This design was run with a modified .lib file in place of the original IHP SG13G2 PDK's. Gate delays, capacitances and power were changed (see the excerpt below), so these are not the results of the original IHP SG13G2. The PDK's .lef, .gds and wire RC files are unchanged.

File: src/rtl/wb_stage.sv
// Write-back stage: MEM/WB pipeline register, load extraction, result select, retired-instruction counter.
// Optional write-before-read bypass toward ID is enabled by defining WB_BYPASS_EN.
module wb_stage (
  input  logic        clk,
  input  logic        reset,
  input  logic        mem_valid,
  input  logic        mem_reg_write,
  input  logic [4:0]  mem_rd,
  input  logic [1:0]  mem_wb_sel,
  input  logic [2:0]  mem_funct3,
  input  logic [31:0] mem_alu_result,
  input  logic [31:0] mem_read_data,
  input  logic [31:0] mem_pc4,
  output logic        rf_reg_write,
  output logic [4:0]  rf_rd,
  output logic [31:0] rf_wd,
  output logic        wb_valid,
  output logic [31:0] instret
`ifdef WB_BYPASS_EN
  ,
  input  logic [4:0]  id_rs1,
  input  logic [4:0]  id_rs2,
  input  logic [31:0] id_rd1_raw,
  input  logic [31:0] id_rd2_raw,
  output logic [31:0] id_rd1,
  output logic [31:0] id_rd2
`endif
);

  localparam logic [1:0] SEL_ALU  = 2'b00;
  localparam logic [1:0] SEL_LOAD = 2'b01;
  localparam logic [1:0] SEL_PC4  = 2'b10;

  logic        valid_r;
  logic        reg_write_r;
  logic [4:0]  rd_r;
  logic [1:0]  wb_sel_r;
  logic [2:0]  funct3_r;
  logic [31:0] alu_r;
  logic [31:0] rdata_r;
  logic [31:0] pc4_r;
  logic [31:0] instret_r;
  logic [31:0] load_s;
  logic [31:0] wd_s;
  logic        we_s;

  // Extract and extend the addressed byte/halfword of an aligned word; unsupported widths give zero.
  function automatic logic [31:0] load_extend(input logic [2:0] f3, input logic [1:0] off,
                                              input logic [31:0] word);
    logic [7:0]  byte_v;
    logic [15:0] half_v;
    logic [31:0] res_v;
    case (off)
      2'd0:    byte_v = word[7:0];
      2'd1:    byte_v = word[15:8];
      2'd2:    byte_v = word[23:16];
      2'd3:    byte_v = word[31:24];
      default: byte_v = 8'h00;
    endcase
    half_v = off[1] ? word[31:16] : word[15:0];
    case (f3)
      3'b000:  res_v = {{24{byte_v[7]}}, byte_v};
      3'b100:  res_v = {24'h000000, byte_v};
      3'b001:  res_v = {{16{half_v[15]}}, half_v};
      3'b101:  res_v = {16'h0000, half_v};
      3'b010:  res_v = word;
      default: res_v = 32'h0000_0000;
    endcase
    return res_v;
  endfunction

  // MEM/WB capture register and retired-instruction counter; reset discards the in-flight slot.
  always_ff @(posedge clk or posedge reset) begin
    if (reset) begin
      valid_r     <= 1'b0;
      reg_write_r <= 1'b0;
      rd_r        <= 5'd0;
      wb_sel_r    <= 2'b00;
      funct3_r    <= 3'b000;
      alu_r       <= 32'h0000_0000;
      rdata_r     <= 32'h0000_0000;
      pc4_r       <= 32'h0000_0000;
      instret_r   <= 32'h0000_0000;
    end else begin
      valid_r     <= mem_valid;
      reg_write_r <= mem_reg_write;
      rd_r        <= mem_rd;
      wb_sel_r    <= mem_wb_sel;
      funct3_r    <= mem_funct3;
      alu_r       <= mem_alu_result;
      rdata_r     <= mem_read_data;
      pc4_r       <= mem_pc4;
      if (valid_r) begin
        instret_r <= instret_r + 32'd1;
      end else begin
        instret_r <= instret_r;
      end
    end
  end

  // Result select; the reserved source code writes zero.
  always_comb begin
    load_s = load_extend(funct3_r, alu_r[1:0], rdata_r);
    wd_s   = 32'h0000_0000;
    case (wb_sel_r)
      SEL_ALU:  wd_s = alu_r;
      SEL_LOAD: wd_s = load_s;
      SEL_PC4:  wd_s = pc4_r;
      default:  wd_s = 32'h0000_0000;
    endcase
  end

  assign we_s         = valid_r & reg_write_r & (rd_r != 5'd0);
  assign rf_reg_write = we_s;
  assign rf_rd        = rd_r;
  assign rf_wd        = wd_s;
  assign wb_valid     = valid_r;
  assign instret      = instret_r;

`ifdef WB_BYPASS_EN
  // Forward the write in progress to same-cycle ID reads; x0 never matches because we_s excludes it.
  always_comb begin
    id_rd1 = id_rd1_raw;
    id_rd2 = id_rd2_raw;
    if (we_s && (id_rs1 == rd_r)) begin
      id_rd1 = wd_s;
    end else begin
      id_rd1 = id_rd1_raw;
    end
    if (we_s && (id_rs2 == rd_r)) begin
      id_rd2 = wd_s;
    end else begin
      id_rd2 = id_rd2_raw;
    end
  end
`endif

endmodule

File: config.mk
export PLATFORM = ihp-sg13g2
export DESIGN_NAME = wb_stage
export DESIGN_NICKNAME = d
export VERILOG_FILES = /design/src/rtl/wb_stage.sv
export SDC_FILE = /design/constraint.sdc
export NUM_CORES = 1
export LEC_CHECK = 0
export ABC_AREA = 1
export BUFFER_PORTS_ARGS = -buffer_cell sg13g2_buf_2
export CAP_MARGIN = 20
export CORE_UTILIZATION = 50
export CTS_BUF_LIST = sg13g2_buf_4
export CTS_CLUSTER_DIAMETER = 120
export DETAILED_ROUTE_END_ITERATION = 12
export LIB_FILES = /design/modified/sg13g2_stdcell_typ_1p20V_25C.lib
export PLACE_DENSITY = 0.77
export RECOVER_POWER = 25
export SETUP_SLACK_MARGIN = 0.3
export SLEW_MARGIN = 20
export SYNTH_ARGS = -nofsm -noshare
export SYNTH_HDL_FRONTEND = slang
export SYNTH_SLANG_ARGS = --single-unit
File: constraint.sdc
create_clock -name clk -period 4.2 [get_ports clk]
set_input_delay 0.21 -clock clk [delete_from_list [all_inputs] [get_ports clk]]
set_output_delay 0.21 -clock clk [all_outputs]
set_load 0.01 [all_outputs]
File: ihp-sg13g2_excerpts/config.mk
# Excerpt of ihp-sg13g2/config.mk
# A value set with ?= is a default, which the design's own settings replace.
export DONT_USE_CELLS += \
sg13g2_lgcp_1 \
sg13g2_sighold \
sg13g2_slgcp_1 \
sg13g2_dfrbp_2
export MIN_ROUTING_LAYER    ?= Metal2
export MAX_ROUTING_LAYER    ?= Metal5
File: ihp-sg13g2_excerpts/tech.lef
# Excerpt of ihp-sg13g2/lef/sg13g2_tech.lef
LAYER Metal1
  TYPE ROUTING ;
  DIRECTION HORIZONTAL ;
  PITCH 0.42 ;
  WIDTH 0.16 ;
END Metal1
LAYER Metal2
  TYPE ROUTING ;
  DIRECTION VERTICAL ;
  PITCH 0.48 ;
  WIDTH 0.20 ;
END Metal2
LAYER Metal3
  TYPE ROUTING ;
  DIRECTION HORIZONTAL ;
  PITCH 0.42 ;
  WIDTH 0.20 ;
END Metal3
LAYER Metal4
  TYPE ROUTING ;
  DIRECTION VERTICAL ;
  PITCH 0.48 ;
  WIDTH 0.20 ;
END Metal4
LAYER Metal5
  TYPE ROUTING ;
  DIRECTION HORIZONTAL ;
  PITCH 0.42 ;
  WIDTH 0.20 ;
END Metal5
# Excerpt of ihp-sg13g2/lef/sg13g2_stdcell.lef
SITE CoreSite
  CLASS CORE ;
  SIZE 0.48 BY 3.78 ;
END CoreSite
File: ihp-sg13g2_excerpts/setRC.tcl
# Excerpt of ihp-sg13g2/setRC.tcl
# Resistance in kohm and capacitance in pF, per um of wire. Final timing uses extracted values instead.
set_layer_rc -layer Metal2 -resistance 2.53519E-03 -capacitance 1.69121E-04
set_layer_rc -layer Metal3 -resistance 1.54329E-03 -capacitance 1.82832E-04
set_layer_rc -layer Metal4 -resistance 6.31424E-04 -capacitance 1.66454E-04
set_layer_rc -layer Metal5 -resistance 6.84051E-04 -capacitance 8.57431E-05
set_wire_rc -signal -resistance 2.07259E-03 -capacitance 1.73072E-04
set_wire_rc -clock -resistance 2.48603E-03 -capacitance 1.44812E-04
File: ihp-sg13g2_excerpts/modified/cells.lib
/* modified .lib: these are not the original PDK's values */
/* Excerpt of the modified library that the flow read. It holds, for a selection of cell families,
   the type with the most total area after synthesis of run 1. It also covers part of the worst
   setup path after synthesis of run 1. Delay tables are given for some arcs of that path, cut to
   the rows and columns near its slews and loads. The other tables are samples, cut to their first
   index points. Other cells, attributes and tables are omitted. */
/* /design/modified/sg13g2_stdcell_typ_1p20V_25C.lib (modified) */
library (sg13g2_stdcell_typ_1p20V_25C) {
  delay_model : table_lookup;
  capacitive_load_unit (1,pf);
  leakage_power_unit : "1pW";
  time_unit : "1ns";
  voltage_unit : "1V";
  nom_voltage : 1.2;
  power_lut_template (POWER_7x7ds1) {
    variable_1 : input_transition_time;
    variable_2 : total_output_net_capacitance;
  }
  lu_table_template (TIMING_DELAY_7x7ds1) {
    variable_1 : input_net_transition;
    variable_2 : total_output_net_capacitance;
  }
  power_lut_template (passive_POWER_7x1ds1) {
    variable_1 : input_transition_time;
  }
  cell (sg13g2_a21oi_1) {
    area : 9.072;
    cell_leakage_power : 128.214;
    pin (Y) {
      direction : "output";
      function : "!((A1*A2)+B1)";
      max_capacitance : 0.3;
      timing () {
        related_pin : "A1";
        timing_sense : negative_unate;
        timing_type : combinational;
        cell_rise (TIMING_DELAY_7x7ds1) {
          index_1 ("0.0186, 0.0966");
          index_2 ("0.001, 0.0234");
          values ( \
            "0.0478484, 0.182277", \
            "0.0741008, 0.215385" \
          );
        }
      }
    }
    pin (A1) {
      direction : "input";
      capacitance : 0.00364684;
    }
    pin (A2) {
      direction : "input";
      capacitance : 0.00368988;
    }
    pin (B1) {
      direction : "input";
      capacitance : 0.00348273;
    }
  }
  cell (sg13g2_and2_1) {
    area : 9.072;
    cell_leakage_power : 185.774;
    pin (X) {
      direction : "output";
      function : "(A*B)";
      max_capacitance : 0.3;
      timing () {
        related_pin : "A";
        timing_sense : positive_unate;
        timing_type : combinational;
        cell_rise (TIMING_DELAY_7x7ds1) {
          index_1 ("0.0186, 0.0966");
          index_2 ("0.001, 0.0234, 0.039");
          values ( \
            "0.0921535, 0.187764, 0.248511", \
            "0.136897, 0.233861, 0.294502" \
          );
        }
      }
    }
    pin (A) {
      direction : "input";
      capacitance : 0.00221203;
    }
    pin (B) {
      direction : "input";
      capacitance : 0.00220642;
    }
  }
  cell (sg13g2_buf_1) {
    area : 7.2576;
    cell_leakage_power : 145.618;
    pin (X) {
      direction : "output";
      function : "A";
      max_capacitance : 0.3;
      timing () {
        related_pin : "A";
        timing_sense : positive_unate;
        timing_type : combinational;
        cell_rise (TIMING_DELAY_7x7ds1) {
          index_1 ("0.0186, 0.0966");
          index_2 ("0.001, 0.0234, 0.039");
          values ( \
            "0.0516889, 0.119928, 0.165247", \
            "0.0862933, 0.155197, 0.20059" \
          );
        }
      }
    }
    pin (A) {
      direction : "input";
      capacitance : 0.00190125;
    }
  }
  cell (sg13g2_dfrbpq_1) {
    area : 48.9888;
    cell_leakage_power : 622.83;
    pin (Q) {
      direction : "output";
      function : "IQ";
      max_capacitance : 0.3;
      timing () {
        related_pin : "CLK";
        timing_sense : non_unate;
        timing_type : rising_edge;
        cell_rise (TIMING_DELAY_7x7ds1) {
          index_1 ("0.0186, 0.0966");
          index_2 ("0.0234, 0.039");
          values ( \
            "0.250358, 0.299305", \
            "0.293463, 0.342541" \
          );
        }
      }
    }
    pin (CLK) {
      direction : "input";
      capacitance : 0.00282507;
      internal_power () {
        rise_power (passive_POWER_7x1ds1) {
          index_1 ("0.0186, 0.0966, 0.174");
          values ( \
            "0.0148027, 0.0142851, 0.0143204" \
          );
        }
      }
    }
    pin (D) {
      direction : "input";
      capacitance : 0.00144801;
    }
    pin (RESET_B) {
      direction : "input";
      capacitance : 0.00518839;
    }
    ff (IQ,IQN) {
      clear : "RESET_B'";
      clocked_on : "CLK";
      next_state : "D";
    }
  }
  cell (sg13g2_inv_1) {
    area : 5.4432;
    cell_leakage_power : 71.8236;
    pin (Y) {
      direction : "output";
      function : "!(A)";
      max_capacitance : 0.3;
      timing () {
        related_pin : "A";
        timing_sense : negative_unate;
        timing_type : combinational;
        cell_rise (TIMING_DELAY_7x7ds1) {
          index_1 ("0.0186, 0.0966, 0.174");
          index_2 ("0.001, 0.0234");
          values ( \
            "0.0217986, 0.0899907", \
            "0.0422234, 0.135022", \
            "0.0524269, 0.170692" \
          );
        }
      }
    }
    pin (A) {
      direction : "input";
      capacitance : 0.00349829;
    }
  }
  cell (sg13g2_nand2_1) {
    area : 7.2576;
    cell_leakage_power : 169.803;
    pin (Y) {
      direction : "output";
      function : "!(A*B)";
      max_capacitance : 0.3;
      internal_power () {
        related_pin : "B";
        rise_power (POWER_7x7ds1) {
          index_1 ("0.0186, 0.0966");
          index_2 ("0.001, 0.0234");
          values ( \
            "0.00209078, 0.00224892", \
            "0.00192727, 0.00210301" \
          );
        }
      }
    }
    pin (A) {
      direction : "input";
      capacitance : 0.00352083;
    }
    pin (B) {
      direction : "input";
      capacitance : 0.00363331;
    }
  }
  cell (sg13g2_nand2_2) {
    area : 10.8864;
    pin (Y) {
      direction : "output";
      function : "!(A*B)";
      max_capacitance : 0.6;
      timing () {
        related_pin : "A";
        timing_sense : negative_unate;
        timing_type : combinational;
        cell_fall (TIMING_DELAY_7x7ds1) {
          index_1 ("0.0966, 0.174, 0.3294");
          index_2 ("0.001, 0.0468");
          values ( \
            "0.0569371, 0.198765", \
            "0.0707375, 0.240836", \
            "0.0893125, 0.307028" \
          );
        }
      }
    }
    pin (A) {
      direction : "input";
      capacitance : 0.00682178;
    }
    pin (B) {
      direction : "input";
      capacitance : 0.00697002;
    }
  }
  cell (sg13g2_nand3_1) {
    area : 9.072;
    pin (Y) {
      direction : "output";
      function : "!(A*B*C)";
      max_capacitance : 0.3;
      timing () {
        related_pin : "A";
        timing_sense : negative_unate;
        timing_type : combinational;
        cell_fall (TIMING_DELAY_7x7ds1) {
          index_1 ("0.3294, 0.6408, 1.263");
          index_2 ("0.001, 0.0234");
          values ( \
            "0.126531, 0.364112", \
            "0.164792, 0.469976", \
            "0.219546, 0.622338" \
          );
        }
      }
      timing () {
        related_pin : "C";
        timing_sense : negative_unate;
        timing_type : combinational;
        cell_fall (TIMING_DELAY_7x7ds1) {
          index_1 ("0.0186, 0.0966, 0.174");
          index_2 ("0.001, 0.0234");
          values ( \
            "0.0668668, 0.22524", \
            "0.0969847, 0.261803", \
            "0.11687, 0.292714" \
          );
        }
      }
    }
    pin (A) {
      direction : "input";
      capacitance : 0.00351332;
    }
    pin (B) {
      direction : "input";
      capacitance : 0.00367158;
    }
    pin (C) {
      direction : "input";
      capacitance : 0.00363459;
    }
  }
  cell (sg13g2_nor2_1) {
    area : 7.2576;
    cell_leakage_power : 93.7036;
    pin (Y) {
      direction : "output";
      function : "!(A+B)";
      max_capacitance : 0.3;
    }
    pin (A) {
      direction : "input";
      capacitance : 0.00279743;
    }
    pin (B) {
      direction : "input";
      capacitance : 0.00268554;
    }
  }
  cell (sg13g2_nor2_2) {
    area : 10.8864;
    pin (Y) {
      direction : "output";
      function : "!(A+B)";
      max_capacitance : 0.3;
      timing () {
        related_pin : "A";
        timing_sense : negative_unate;
        timing_type : combinational;
        cell_rise (TIMING_DELAY_7x7ds1) {
          index_1 ("0.0186, 0.0966");
          index_2 ("0.001, 0.0234, 0.039");
          values ( \
            "0.0768195, 0.207096, 0.295542", \
            "0.12232, 0.266951, 0.356949" \
          );
        }
      }
      timing () {
        related_pin : "B";
        timing_sense : negative_unate;
        timing_type : combinational;
        cell_rise (TIMING_DELAY_7x7ds1) {
          index_1 ("0.0966, 0.174, 0.3294");
          index_2 ("0.0234, 0.039");
          values ( \
            "0.259822, 0.350854", \
            "0.315145, 0.414229", \
            "0.399744, 0.52004" \
          );
        }
      }
    }
    pin (A) {
      direction : "input";
      capacitance : 0.00533905;
    }
    pin (B) {
      direction : "input";
      capacitance : 0.00515597;
    }
  }
  cell (sg13g2_nor2b_1) {
    area : 9.072;
    pin (Y) {
      direction : "output";
      function : "!(A+!B_N)";
      max_capacitance : 0.3;
      timing () {
        related_pin : "B_N";
        timing_sense : positive_unate;
        timing_type : combinational;
        cell_fall (TIMING_DELAY_7x7ds1) {
          index_1 ("0.0966, 0.174, 0.3294");
          index_2 ("0.001, 0.0234");
          values ( \
            "0.180031, 0.287615", \
            "0.220455, 0.329952", \
            "0.276502, 0.391119" \
          );
        }
      }
    }
    pin (A) {
      direction : "input";
      capacitance : 0.0026896;
    }
    pin (B_N) {
      direction : "input";
      capacitance : 0.00208466;
    }
  }
  cell (sg13g2_o21ai_1) {
    area : 9.072;
    cell_leakage_power : 138.038;
    pin (Y) {
      direction : "output";
      function : "!((A1+A2)*B1)";
      max_capacitance : 0.3;
      timing () {
        related_pin : "A1";
        timing_sense : negative_unate;
        timing_type : combinational;
        cell_rise (TIMING_DELAY_7x7ds1) {
          index_1 ("0.0186, 0.0966");
          index_2 ("0.001, 0.0234, 0.039");
          values ( \
            "0.0728572, 0.243753, 0.360773", \
            "0.10393, 0.279075, 0.396402" \
          );
        }
      }
      internal_power () {
        related_pin : "B1";
        rise_power (POWER_7x7ds1) {
          index_1 ("0.0186, 0.0966");
          index_2 ("0.001, 0.0234, 0.039");
          values ( \
            "0.00284813, 0.00371182, 0.003699", \
            "0.0025902, 0.00331488, 0.00338042" \
          );
        }
      }
    }
    pin (A1) {
      direction : "input";
      capacitance : 0.00300068;
    }
    pin (A2) {
      direction : "input";
      capacitance : 0.00297313;
    }
    pin (B1) {
      direction : "input";
      capacitance : 0.00285657;
    }
  }
  cell (sg13g2_xnor2_1) {
    area : 14.5152;
    cell_leakage_power : 231.773;
    pin (Y) {
      direction : "output";
      function : "!(A^B)";
      max_capacitance : 0.3;
      timing () {
        related_pin : "A";
        timing_sense : non_unate;
        timing_type : combinational;
        cell_rise (TIMING_DELAY_7x7ds1) {
          index_1 ("0.0186, 0.0966");
          index_2 ("0.001, 0.0234");
          values ( \
            "0.0598357, 0.205057", \
            "0.0901316, 0.240441" \
          );
        }
      }
    }
    pin (A) {
      direction : "input";
      capacitance : 0.00708346;
    }
    pin (B) {
      direction : "input";
      capacitance : 0.00641127;
    }
  }
}
Results with the modified .lib:
# --- Use of the excerpt's cells after synthesis of run 1 ---
synth_cell_usage:
  columns: ["lib_cell", "count", "total_area_um2"]
  rows:
  - ["dfrbpq_1", 140, 6858.4]
  - ["nand2_1", 103, 747.5]
  - ["o21ai_1", 52, 471.7]
  - ["nand3_1", 49, 444.5]
  - ["inv_1", 58, 315.7]
  - ["xnor2_1", 14, 203.2]
  - ["a21oi_1", 22, 199.6]
  - ["nor2_1", 19, 137.9]
  - ["buf_1", 18, 130.6]
  - ["nand2_2", 5, 54.4]
  - ["nor2_2", 2, 21.8]
  - ["and2_1", 2, 18.1]
  - ["nor2b_1", 2, 18.1]
  - ["types not in the excerpt (8)", 41, 447.6]
  - ["all cells", 527, 10069.4]

# --- Cell delays on the worst setup path before layout of run 1 ---
# No wires, ideal clock.
synth_path_start:
  kind: "reg-to-reg"
  launch_clk_at_ns: 0.0000
synth_path_arcs:
  columns: ["lib_cell", "pins", "edge_in_out", "input_transition_ns", "load_pF", "arc_delay_ns", "out_arrival_ns"]
  rows:
  - ["dfrbpq_1", "CLK -> Q", "rise -> rise", 0.0000, 0.0314, 0.2653, 0.2653]
  - ["nand2_2", "A -> Y", "rise -> fall", 0.1529, 0.0054, 0.0825, 0.3478]
  - ["nor2_2", "A -> Y", "fall -> rise", 0.0600, 0.0112, 0.1635, 0.5113]
  - ["nand3_1", "C -> Y", "rise -> fall", 0.1332, 0.0148, 0.2115, 0.7227]
  - ["nor2_2", "B -> Y", "fall -> rise", 0.1744, 0.0353, 0.3908, 1.1136]
  - ["nand3_1", "A -> Y", "rise -> fall", 0.3496, 0.0056, 0.1790, 1.2926]
  - ["nor2b_1", "B_N -> Y", "fall -> fall", 0.1435, 0.0015, 0.2068, 1.4993]
synth_path_end:
  arrival_ns: 1.4993
  required_time_ns: 4.0568
  setup_slack_ns: 2.5575

Results with the modified .lib:
==> results of run 1 <==
==> kinds of logic (layout without fill, tap and decap cells) <==
logic type      Yosys count  in the layout  synth area share (%)
compound gates           98             98                 9.418
xor+xnor                 16             16                 2.306
buf+inv                  78            459                 4.595
flops                   140            140                 68.11
simple gates            195            195                 15.57
==> area by class of cell <==
cell class	count	area (sq um)	share of cell area [%]
timing repair buffer	339	3749	25.74
multi-input combinational	309	2749	18.87
clock buffer	61	885.4	6.079
inverter	59	323.0	2.218
sequential	140	6858	47.09
==> power breakdown <==
| group | internal (W) | total [W] | switching (W) |
|---|---|---|---|
| clock network | 0.000548 | 0.000901 | 0.000352 |
| registers | 0.00249 | 0.00253 | 0.0000400 |
| logic | 0.000167 | 0.000307 | 0.000140 |
==> stage by stage <==
step,power [W],setup slack [ps],cells
2_1_floorplan,0.002682,1119,527
3_3_place_gp,0.002775,2387,739
3_5_place_dp,0.002785,2282,739
4_1_cts,0.003724,1857,908
5_1_grt,0.003832,1561,908
6_report,0.003738,1829,908
==> state kept, by name, summed over array words and instances (netlist names) <==
register / cells
rdata_r: 32
instret: 32
reg_write_r: 1
funct3_r: 3
wb_valid: 1
alu_r: 32
pc4_r: 32
wb_sel_r: 2
rf_rd: 5
==> cells in the final DEF (no fill, tap or decap), types with 19 or more instances in the layout <==
master           n
a21oi_1         22
buf_1           61
buf_2          170
buf_4           61
dfrbpq_1       140
dlygate4sd3_1  108
inv_1           58
nand2_1        103
nand3_1         49
nor2_1          19
o21ai_1         52
==> metal layers <==
metal,vias up,wire (um)
Metal1,2585,-
Metal2,2387,14880
Metal3,149,9724
Metal4,3,948
Metal5,-,27
==> final timing paths <==
| kind | start | to | slack (ps) | cells after the start |
|---|---|---|---|---|
| max in group asynchronous | reset | rdata_r[6]$_DFF_PP0_ | 2810 | 7 |
| max | alu_r[1]$_DFF_PP0_ | rf_wd[22] | 1830 | 11 |
| min | reset | alu_r[17]$_DFF_PP0_ | 160 | 2 |
| max reg2reg | instret[0]$_DFFE_PP0P_ | instret[28]$_DFFE_PP0P_ | 2190 | 8 |
| min in group clk | mem_alu_result[3] | alu_r[3]$_DFF_PP0_ | 300 | 2 |
| min reg2reg | instret[31]$_DFFE_PP0P_ | instret[31]$_DFFE_PP0P_ | 340 | 1 |
==> qor.csv, run 1 <==
metric,value,unit
cts_resized,0,
drt_iter0_drc,437,
synthTopCellsByArea,"dfrbpq_1 68%, nand2_1 7.4%, o21ai_1 4.7%",
cts_setup_buffers,0,
synth-main-ff-cell,dfrbpq_1,
overflow,0,
grt_pass1_wl,38280,um
drtPass1Iterations,5,
cts.sinks,140,
globalRoutemetal4Util,0.3178,%
root_buffer,buf_4,
critPathKind,reg2out,
crit_arrival,2160,ps
clkTransAtPathRegs,40,ps
drv_fanout,1,
start_util,50.85,%
grt_max_degree,17,
critPathLaunchType,flip-flop,
fin_area,14560,sq um
fill_cells,819,
vias,5124,
critPathBufInv,4,
wl_per_cell,28.17,um
critical_path.max_fanout,8,
hold_slack,161.8,ps
syn_nets,637,
core-area,19800,sq um
crit_family,simple AND/OR/NAND/NOR gates,
cp.required,3990,ps
syn_inst,527,
gp_congestion,0.5760,
grt_pass1_vias,5114,
rsz0062_at_grt,false,
synth_most_common_cell,dfrbpq_1,
clock_path_buffers,3,
syn_area_per_cell,19.11,sq um
dp_hpwl,17510,um
slew_headroom,78.09,%
cts_buffers,49,
endpoint_kind,primary output,
finalCriticalPeriod,2371,ps
grtUsageTotal,11.04,%
die_h,176.9,um
setup_tns,0,ps
fin_skew,19.96,ps
tap_cells,0,
drc_errors,0,
violations,max-fanout violations,
crit_chain,buf_1 -> nand2_1 -> o21ai_1 -> nand2b_1 -> and2_1 -> nand2_1 -> inv_1 -> buf_1 -> o21ai_1 -> nand3_1 -> buf_2,
synth_area_leader_cell,dfrbpq_1,
final_max_slew_viol_count,0,
synth_common_cells,"140 x dfrbpq_1, 103 x nand2_1, 58 x inv_1",
setup_violations,0,
critPathMaxStageDelay,210,ps
synth_top_cell_area_share,68.11,%
drive_gt1_share,26.32,%
crit_slowest_cell,dfrbpq_1,
power_density,256.6,nW/um^2
grt_use_metal2,31.38,%
fin_crit_sh,56.46,%
nNetsFinal,1008,
ant_nets,0,
cts-htree-levels,5,
p_leak,833.2,nW
wl,25580,um
fmax,0.4217,GHz
yosysUniqueCellTypes,21,
io_buffer_count,180,
syn_to_final_growth,44.63,%
antenna_cells,0,
core.rowCount,37,
io_pins,181,
metal3_usage,14.44,%
grt-busiest-layer,Metal2,
synthesis.area,10070,sq um
cts_tree,done,
synth-seq-cells,140,
fp.dieArea,31300,sq um
holdBufCountCts,108,
final_util,73.54,%
clock_latency,400,ps
maxCapViolCount,0,
place_area,11930,sq um
tightest_slew,549.5,ps
hold_viol,0,
peakVddDrop,2.484,mV
hp-class,in2async,
yosysSeqAreaShare,68.11,%
viasPerCell,5.643,
yosys_warnings,1,
outcome,finished with violations,
antenna_found_initial,0,
die_w,176.9,um
No activity file was read; power rests on OpenSTA's default activity.
==> inputs of run 2 (changes only) <==
CORE_UTILIZATION = 48   (was 50)
clock period = 1.9 ns   (was 4.2 ns; I/O delays follow)
Results with the modified .lib:
==> run 2 against run 1 <==
- the run still ends with max-fanout violations unresolved
- sequential power increased by 120%
- first-iteration DRC count is 21% lower
- sequential share of layout area down 2.5 points
- hold slack improved by 16 ps
- die area is 3.3% higher
- routed wire length grew 12%
- cell area is 6.0% higher
- critical path type unchanged
- largest cell class unchanged
==> qor.csv, run 2 (synthesis gave the netlist of run 1 again) <==
metric,value,unit
wl,28570,um
total_power,0.008442,W
cts-htree-levels,5,
hp-class,in2reg,
hp-start,mem_valid,
ant_nets,0,
fin_crit_sh,96.28,%
drive_gt1_share,34.19,%
antenna_found_initial,0,
reg2reg_from,instret[9]$_DFFE_PP0P_,
cts_tree,done,
fmax,0.5467,GHz
outcome,finished with violations,
holdPathStages,2,
core-area,20210,sq um
critPathMaxStageDelay,260,ps
slew_headroom,86.65,%
grtUsageTotal,11.22,%
tap_cells,0,
power_density,546.6,nW/um^2
critical_path.max_fanout,6,
final_cells,968,
io_buffer_count,180,
cp.required,1800,ps
layout_common_cells,"193 x buf_2, 126 x dfrbpq_1, 109 x dlygate4sd3_1",
gp_congestion,0.5947,
overflow,0,
regToRegSetupSlack,240,ps
io_pins,181,
vias,5572,
hold_viol,0,
drv_fanout,1,
whs_endpoint,wb_valid$_DFF_PP0_,
setup_ws,70.74,ps
viasPerCell,5.756,
cts_buffers,49,
final_max_slew_viol_count,0,
fin_skew,15.51,ps
antenna_cells,0,
final_util,76.43,%
crit_arrival,1730,ps
fill_cells,748,
core.rowCount,37,
die_w,179.8,um
clkTransAtPathRegs,50,ps
pre_cts_slack,172.4,ps
hold_slack,177.6,ps
crit_slowest_cell,dfrbpq_2,
fp.dieArea,32340,sq um
p_leak,813.2,nW
die_h,179.8,um
maxCapViolCount,0,
crit_chain,nand2_2 -> o21ai_1 -> a21oi_1 -> and2_2 -> nand2_2 -> inv_2 -> buf_2 -> o21ai_1 -> nand3_1 -> buf_2,
nNetsFinal,1068,
clock_path_buffers,3,
critPathLaunchType,flip-flop,
grt_max_degree,17,
clock_latency,390,ps
rsz0062_at_grt,true,
drt_iter0_drc,344,
grt_pass1_vias,5399,
syn_to_final_growth,53.37,%
finalCriticalPeriod,1829,ps
critPathKind,reg2out,
tightest_slew,334.7,ps
root_buffer,buf_4,
cts.sinks,140,
final_common_cell,buf_2,
reg2reg_to,instret[23]$_DFFE_PP0P_,
wl_per_cell,29.51,um
drc_errors,0,
dp_hpwl,17650,um
violations,max-fanout violations,
start_util,49.83,%
endpoint_kind,primary output,
dp.cells,743,
r2r_cells,11,
grt_pass1_wl,40130,um
drtPass1Iterations,4,
setup_violations,0,
peakVddDrop,12.62,mV
==> run 2: cell types whose count changed in the layout (fill, tap and decap cells not counted), moves of 6 or more <==
| cell | delta |
|---|---|
| buf_1 | +25 |
| buf_2 | +23 |
| dfrbpq_1 | -14 |
| dfrbpq_2 | +14 |
| nand2_1 | -13 |
| nand2_2 | +13 |
| inv_1 | -12 |
| nor2_1 | -12 |
| nor2_2 | +12 |
| inv_2 | +10 |
| buf_8 | +8 |
| a21oi_1 | -6 |
| a21oi_2 | +6 |
==> run 2: through the flow <==
| stage | cell area (sq um) | TNS [ps] |
|---|---|---|
| detailed placement | 12000 | 0 |
| CTS | 15070 | 0 |
| finish | 15440 | 0 |
| global placement | 12000 | 0 |
| floorplan | 10090 | 0 |
| global route | 15440 | -773.6 |
==> run 2: critical path, delay by kind of cell (launching register included) <==
| kind | cells | cell delay (ps) |
|---|---|---|
| AOI/OAI and AO/OA | 3 | 400 |
| and+or+nand+nor | 4 | 420 |
| DFF | 1 | 260 |
| buffers and inverters | 3 | 270 |
==> run 2: layout make-up <==
type                       instances  area [sq um]  share of cell area, %
sequential                       140          6884                  44.57
inverter                          59         352.0                  2.279
timing repair buffer             399          4449                  28.81
multi-input combinational        309          2874                  18.61
clock buffer                      61         885.4                  5.733
==> run 2: where the power goes <==
group | total, W | switching (W) | internal, W
clock | 0.00203 | 0.000818 | 0.00121
combinational | 0.000815 | 0.000381 | 0.000434
sequential | 0.00560 | 0.0000762 | 0.00552
==> run 2: per-layer routing <==
metal,GRT usage [%],routed length (um),vias to the layer above
Metal1,-,-,2710
Metal2,30.28,15800,2614
Metal5,0,36,-
Metal4,0.7969,1669,5
Metal3,15.49,11060,243
==> run 2: worst max path at each step <==
stage                              endpoint                   start  slack, ps  depth (start not counted)
finish                            rf_wd[18]      alu_r[1]$_DFF_PP0_         70                         10
global route                      rf_wd[18]      alu_r[1]$_DFF_PP0_        -80                         10
CTS                               rf_wd[18]      alu_r[1]$_DFF_PP0_        130                          9
detailed placement  instret[20]$_DFFE_PP0P_  instret[4]$_DFFE_PP0P_        170                          9
global placement    instret[20]$_DFFE_PP0P_  instret[3]$_DFFE_PP0P_        290                          7
floorplan           instret[23]$_DFFE_PP0P_  instret[5]$_DFFE_PP0P_        300                          8
==> run 2: repair_timing <==
action	CTS	global route
hold buffers	109	0
resized for setup	51	41
pin swaps	24	29
endpoints found under the hold margin	111	0
setup buffers	21	34
setup endpoints to repair	42	53
==> inputs of run 3 (changes only) <==
CORE_UTILIZATION = 50   (was 48)
CTS_BUF_LIST = default   (was sg13g2_buf_4)
clock period = 2.2 ns   (was 1.9 ns; I/O delays follow)
Results with the modified .lib:
==> run 3 against run 2 <==
- the run still ends with max-fanout violations unresolved
- via count down 2.2%
- critical path type unchanged
- global-route usage grew 0.35 points
- critical path depth rose by 3
- die area is 3.2% lower
- routed wire length is 2.1% lower
- first-iteration DRC count is 46% higher
- worst setup slack better by 210 ps
==> qor.csv, run 3 (synthesis gave the netlist of run 1 again) <==
metric,value,unit
finalCriticalPeriod,1924,ps
drv_fanout,1,
drive_gt1_share,28.95,%
power_density,554.6,nW/um^2
grt_pass1_vias,5366,
clock_latency,350,ps
drtPass1Iterations,5,
die_w,176.9,um
reg2reg_to,instret[29]$_DFFE_PP0P_,
fill_cells,705,
syn_to_final_growth,57.50,%
tightest_slew,276.5,ps
seqCellArea,6860,sq um
core-area,19800,sq um
clock_path_buffers,3,
crit_arrival,1810,ps
ant_nets,0,
cts-htree-levels,5,
viasPerCell,5.782,
crit_path_start,alu_r[1]$_DFF_PP0_,
cts.sinks,140,
violations,max-fanout violations,
slew_headroom,88.97,%
endpoint_kind,primary output,
tap_cells,0,
overflow,0,
wl,27980,um
io_pins,181,
dp_hpwl,17830,um
r2r_cells,6,
cts_buffers,49,
final_common_cell,buf_2,
antenna_found_initial,0,
critPathKind,reg2out,
grtUsageTotal,11.57,%
clkTransAtPathRegs,30,ps
multi_input_area,2805,sq um
setup_violations,0,
fp.dieArea,31300,sq um
endpoint,rf_wd[6],
final_max_slew_viol_count,0,
hp-class,in2async,
rsz0062_at_grt,true,
grt_pass1_wl,40080,um
critPathLaunchType,flip-flop,
fmax,0.5198,GHz
fin_skew,4.923,ps
gp_congestion,0.5765,
maxCapViolCount,0,
final_util,80.08,%
setup_tns,0,ps
drc_errors,0,
wl_per_cell,29.67,um
die_h,176.9,um
io_buffer_count,180,
start_util,50.85,%
hold_slack,143.7,ps
core.rowCount,37,
hold_viol,0,
critical_path.max_fanout,8,
cp.required,2090,ps
outcome,finished with violations,
fin_crit_sh,87.44,%
cts_tree,done,
drt_iter0_drc,503,
place_area,12000,sq um
fin_area,15860,sq um
antenna_cells,0,
total_power,0.008796,W
root_buffer,buf_8,
peakVddDrop,5.658,mV
grt_max_degree,17,
nNetsFinal,1043,
reg2reg_from,instret[19]$_DFFE_PP0P_,
p_leak,713.8,nW
layout_common_cells,"179 x buf_2, 139 x dfrbpq_1, 108 x dlygate4sd3_1",
regToRegSetupSlack,410,ps
vias,5452,
==> run 3: cell count changes in the layout (fill, tap and decap cells not counted), sizes merged <==
cell,previous run,this run
buf,351,327
dlygate4sd3,109,108
==> run 3: critical path: stages (launching register included) <==
cell and delay, ps:
dfrbpq_2 220, buf_8 90, buf_2 80, buf_8 80, buf_16 80, buf_16 80
nor2_2 130, a21oi_2 70, nand2_2 50, o21ai_1 70, a22oi_1 120, nand2b_1 140
nand3_1 140, buf_2 120
==> run 3: metal layers <==
metal | track usage [%] | routed length, um
Metal2 | 32.55 | 15930
Metal3 | 15.12 | 10240
Metal4 | 0.6790 | 1810
Metal5 | 0 | 0
==> run 3: area by class of cell <==
cell class,count,share of cell area [%]
multi-input cells,309,17.69
inverters,59,2.059
clock buffers,61,10.58
repair buffers,374,26.42
flip-flops and latches,140,43.26
==> run 3: timing repair <==
| item | 4_1_cts | 5_1_grt |
|---|---|---|
| gates resized for setup | 14 | 33 |
| hold endpoints to repair | 108 | 0 |
| hold buffers | 108 | 0 |
| endpoints found under the setup margin | 24 | 39 |
| setup buffers | 2 | 24 |
| pin swaps | 2 | 16 |
==> run 3: where the power goes <==
part	internal, W	switching [W]
Clock	0.00244	0.000894
Combinational	0.000342	0.000278
Sequential	0.00477	0.0000762
==> run 3: how the worst min path moves through the flow <==
stage                      start                     to  slack, ps  cells past startpoint
6_report                   reset    alu_r[16]$_DFF_PP0_        140                      2
5_1_grt                    reset    pc4_r[17]$_DFF_PP0_        160                      2
4_1_cts                    reset    alu_r[16]$_DFF_PP0_         50                      2
3_5_place_dp   mem_read_data[14]  rdata_r[14]$_DFF_PP0_        210                      1
3_3_place_gp   mem_alu_result[0]     alu_r[0]$_DFF_PP0_        210                      1
2_1_floorplan  mem_alu_result[0]     alu_r[0]$_DFF_PP0_        150                      0
==> run 3: through the flow <==
step	std cells	setup WS [ps]
finish	943	276.4
global placement	748	511.1
floorplan	527	507.5
global route	943	186.0
CTS	919	307.2
detailed placement	748	320.6
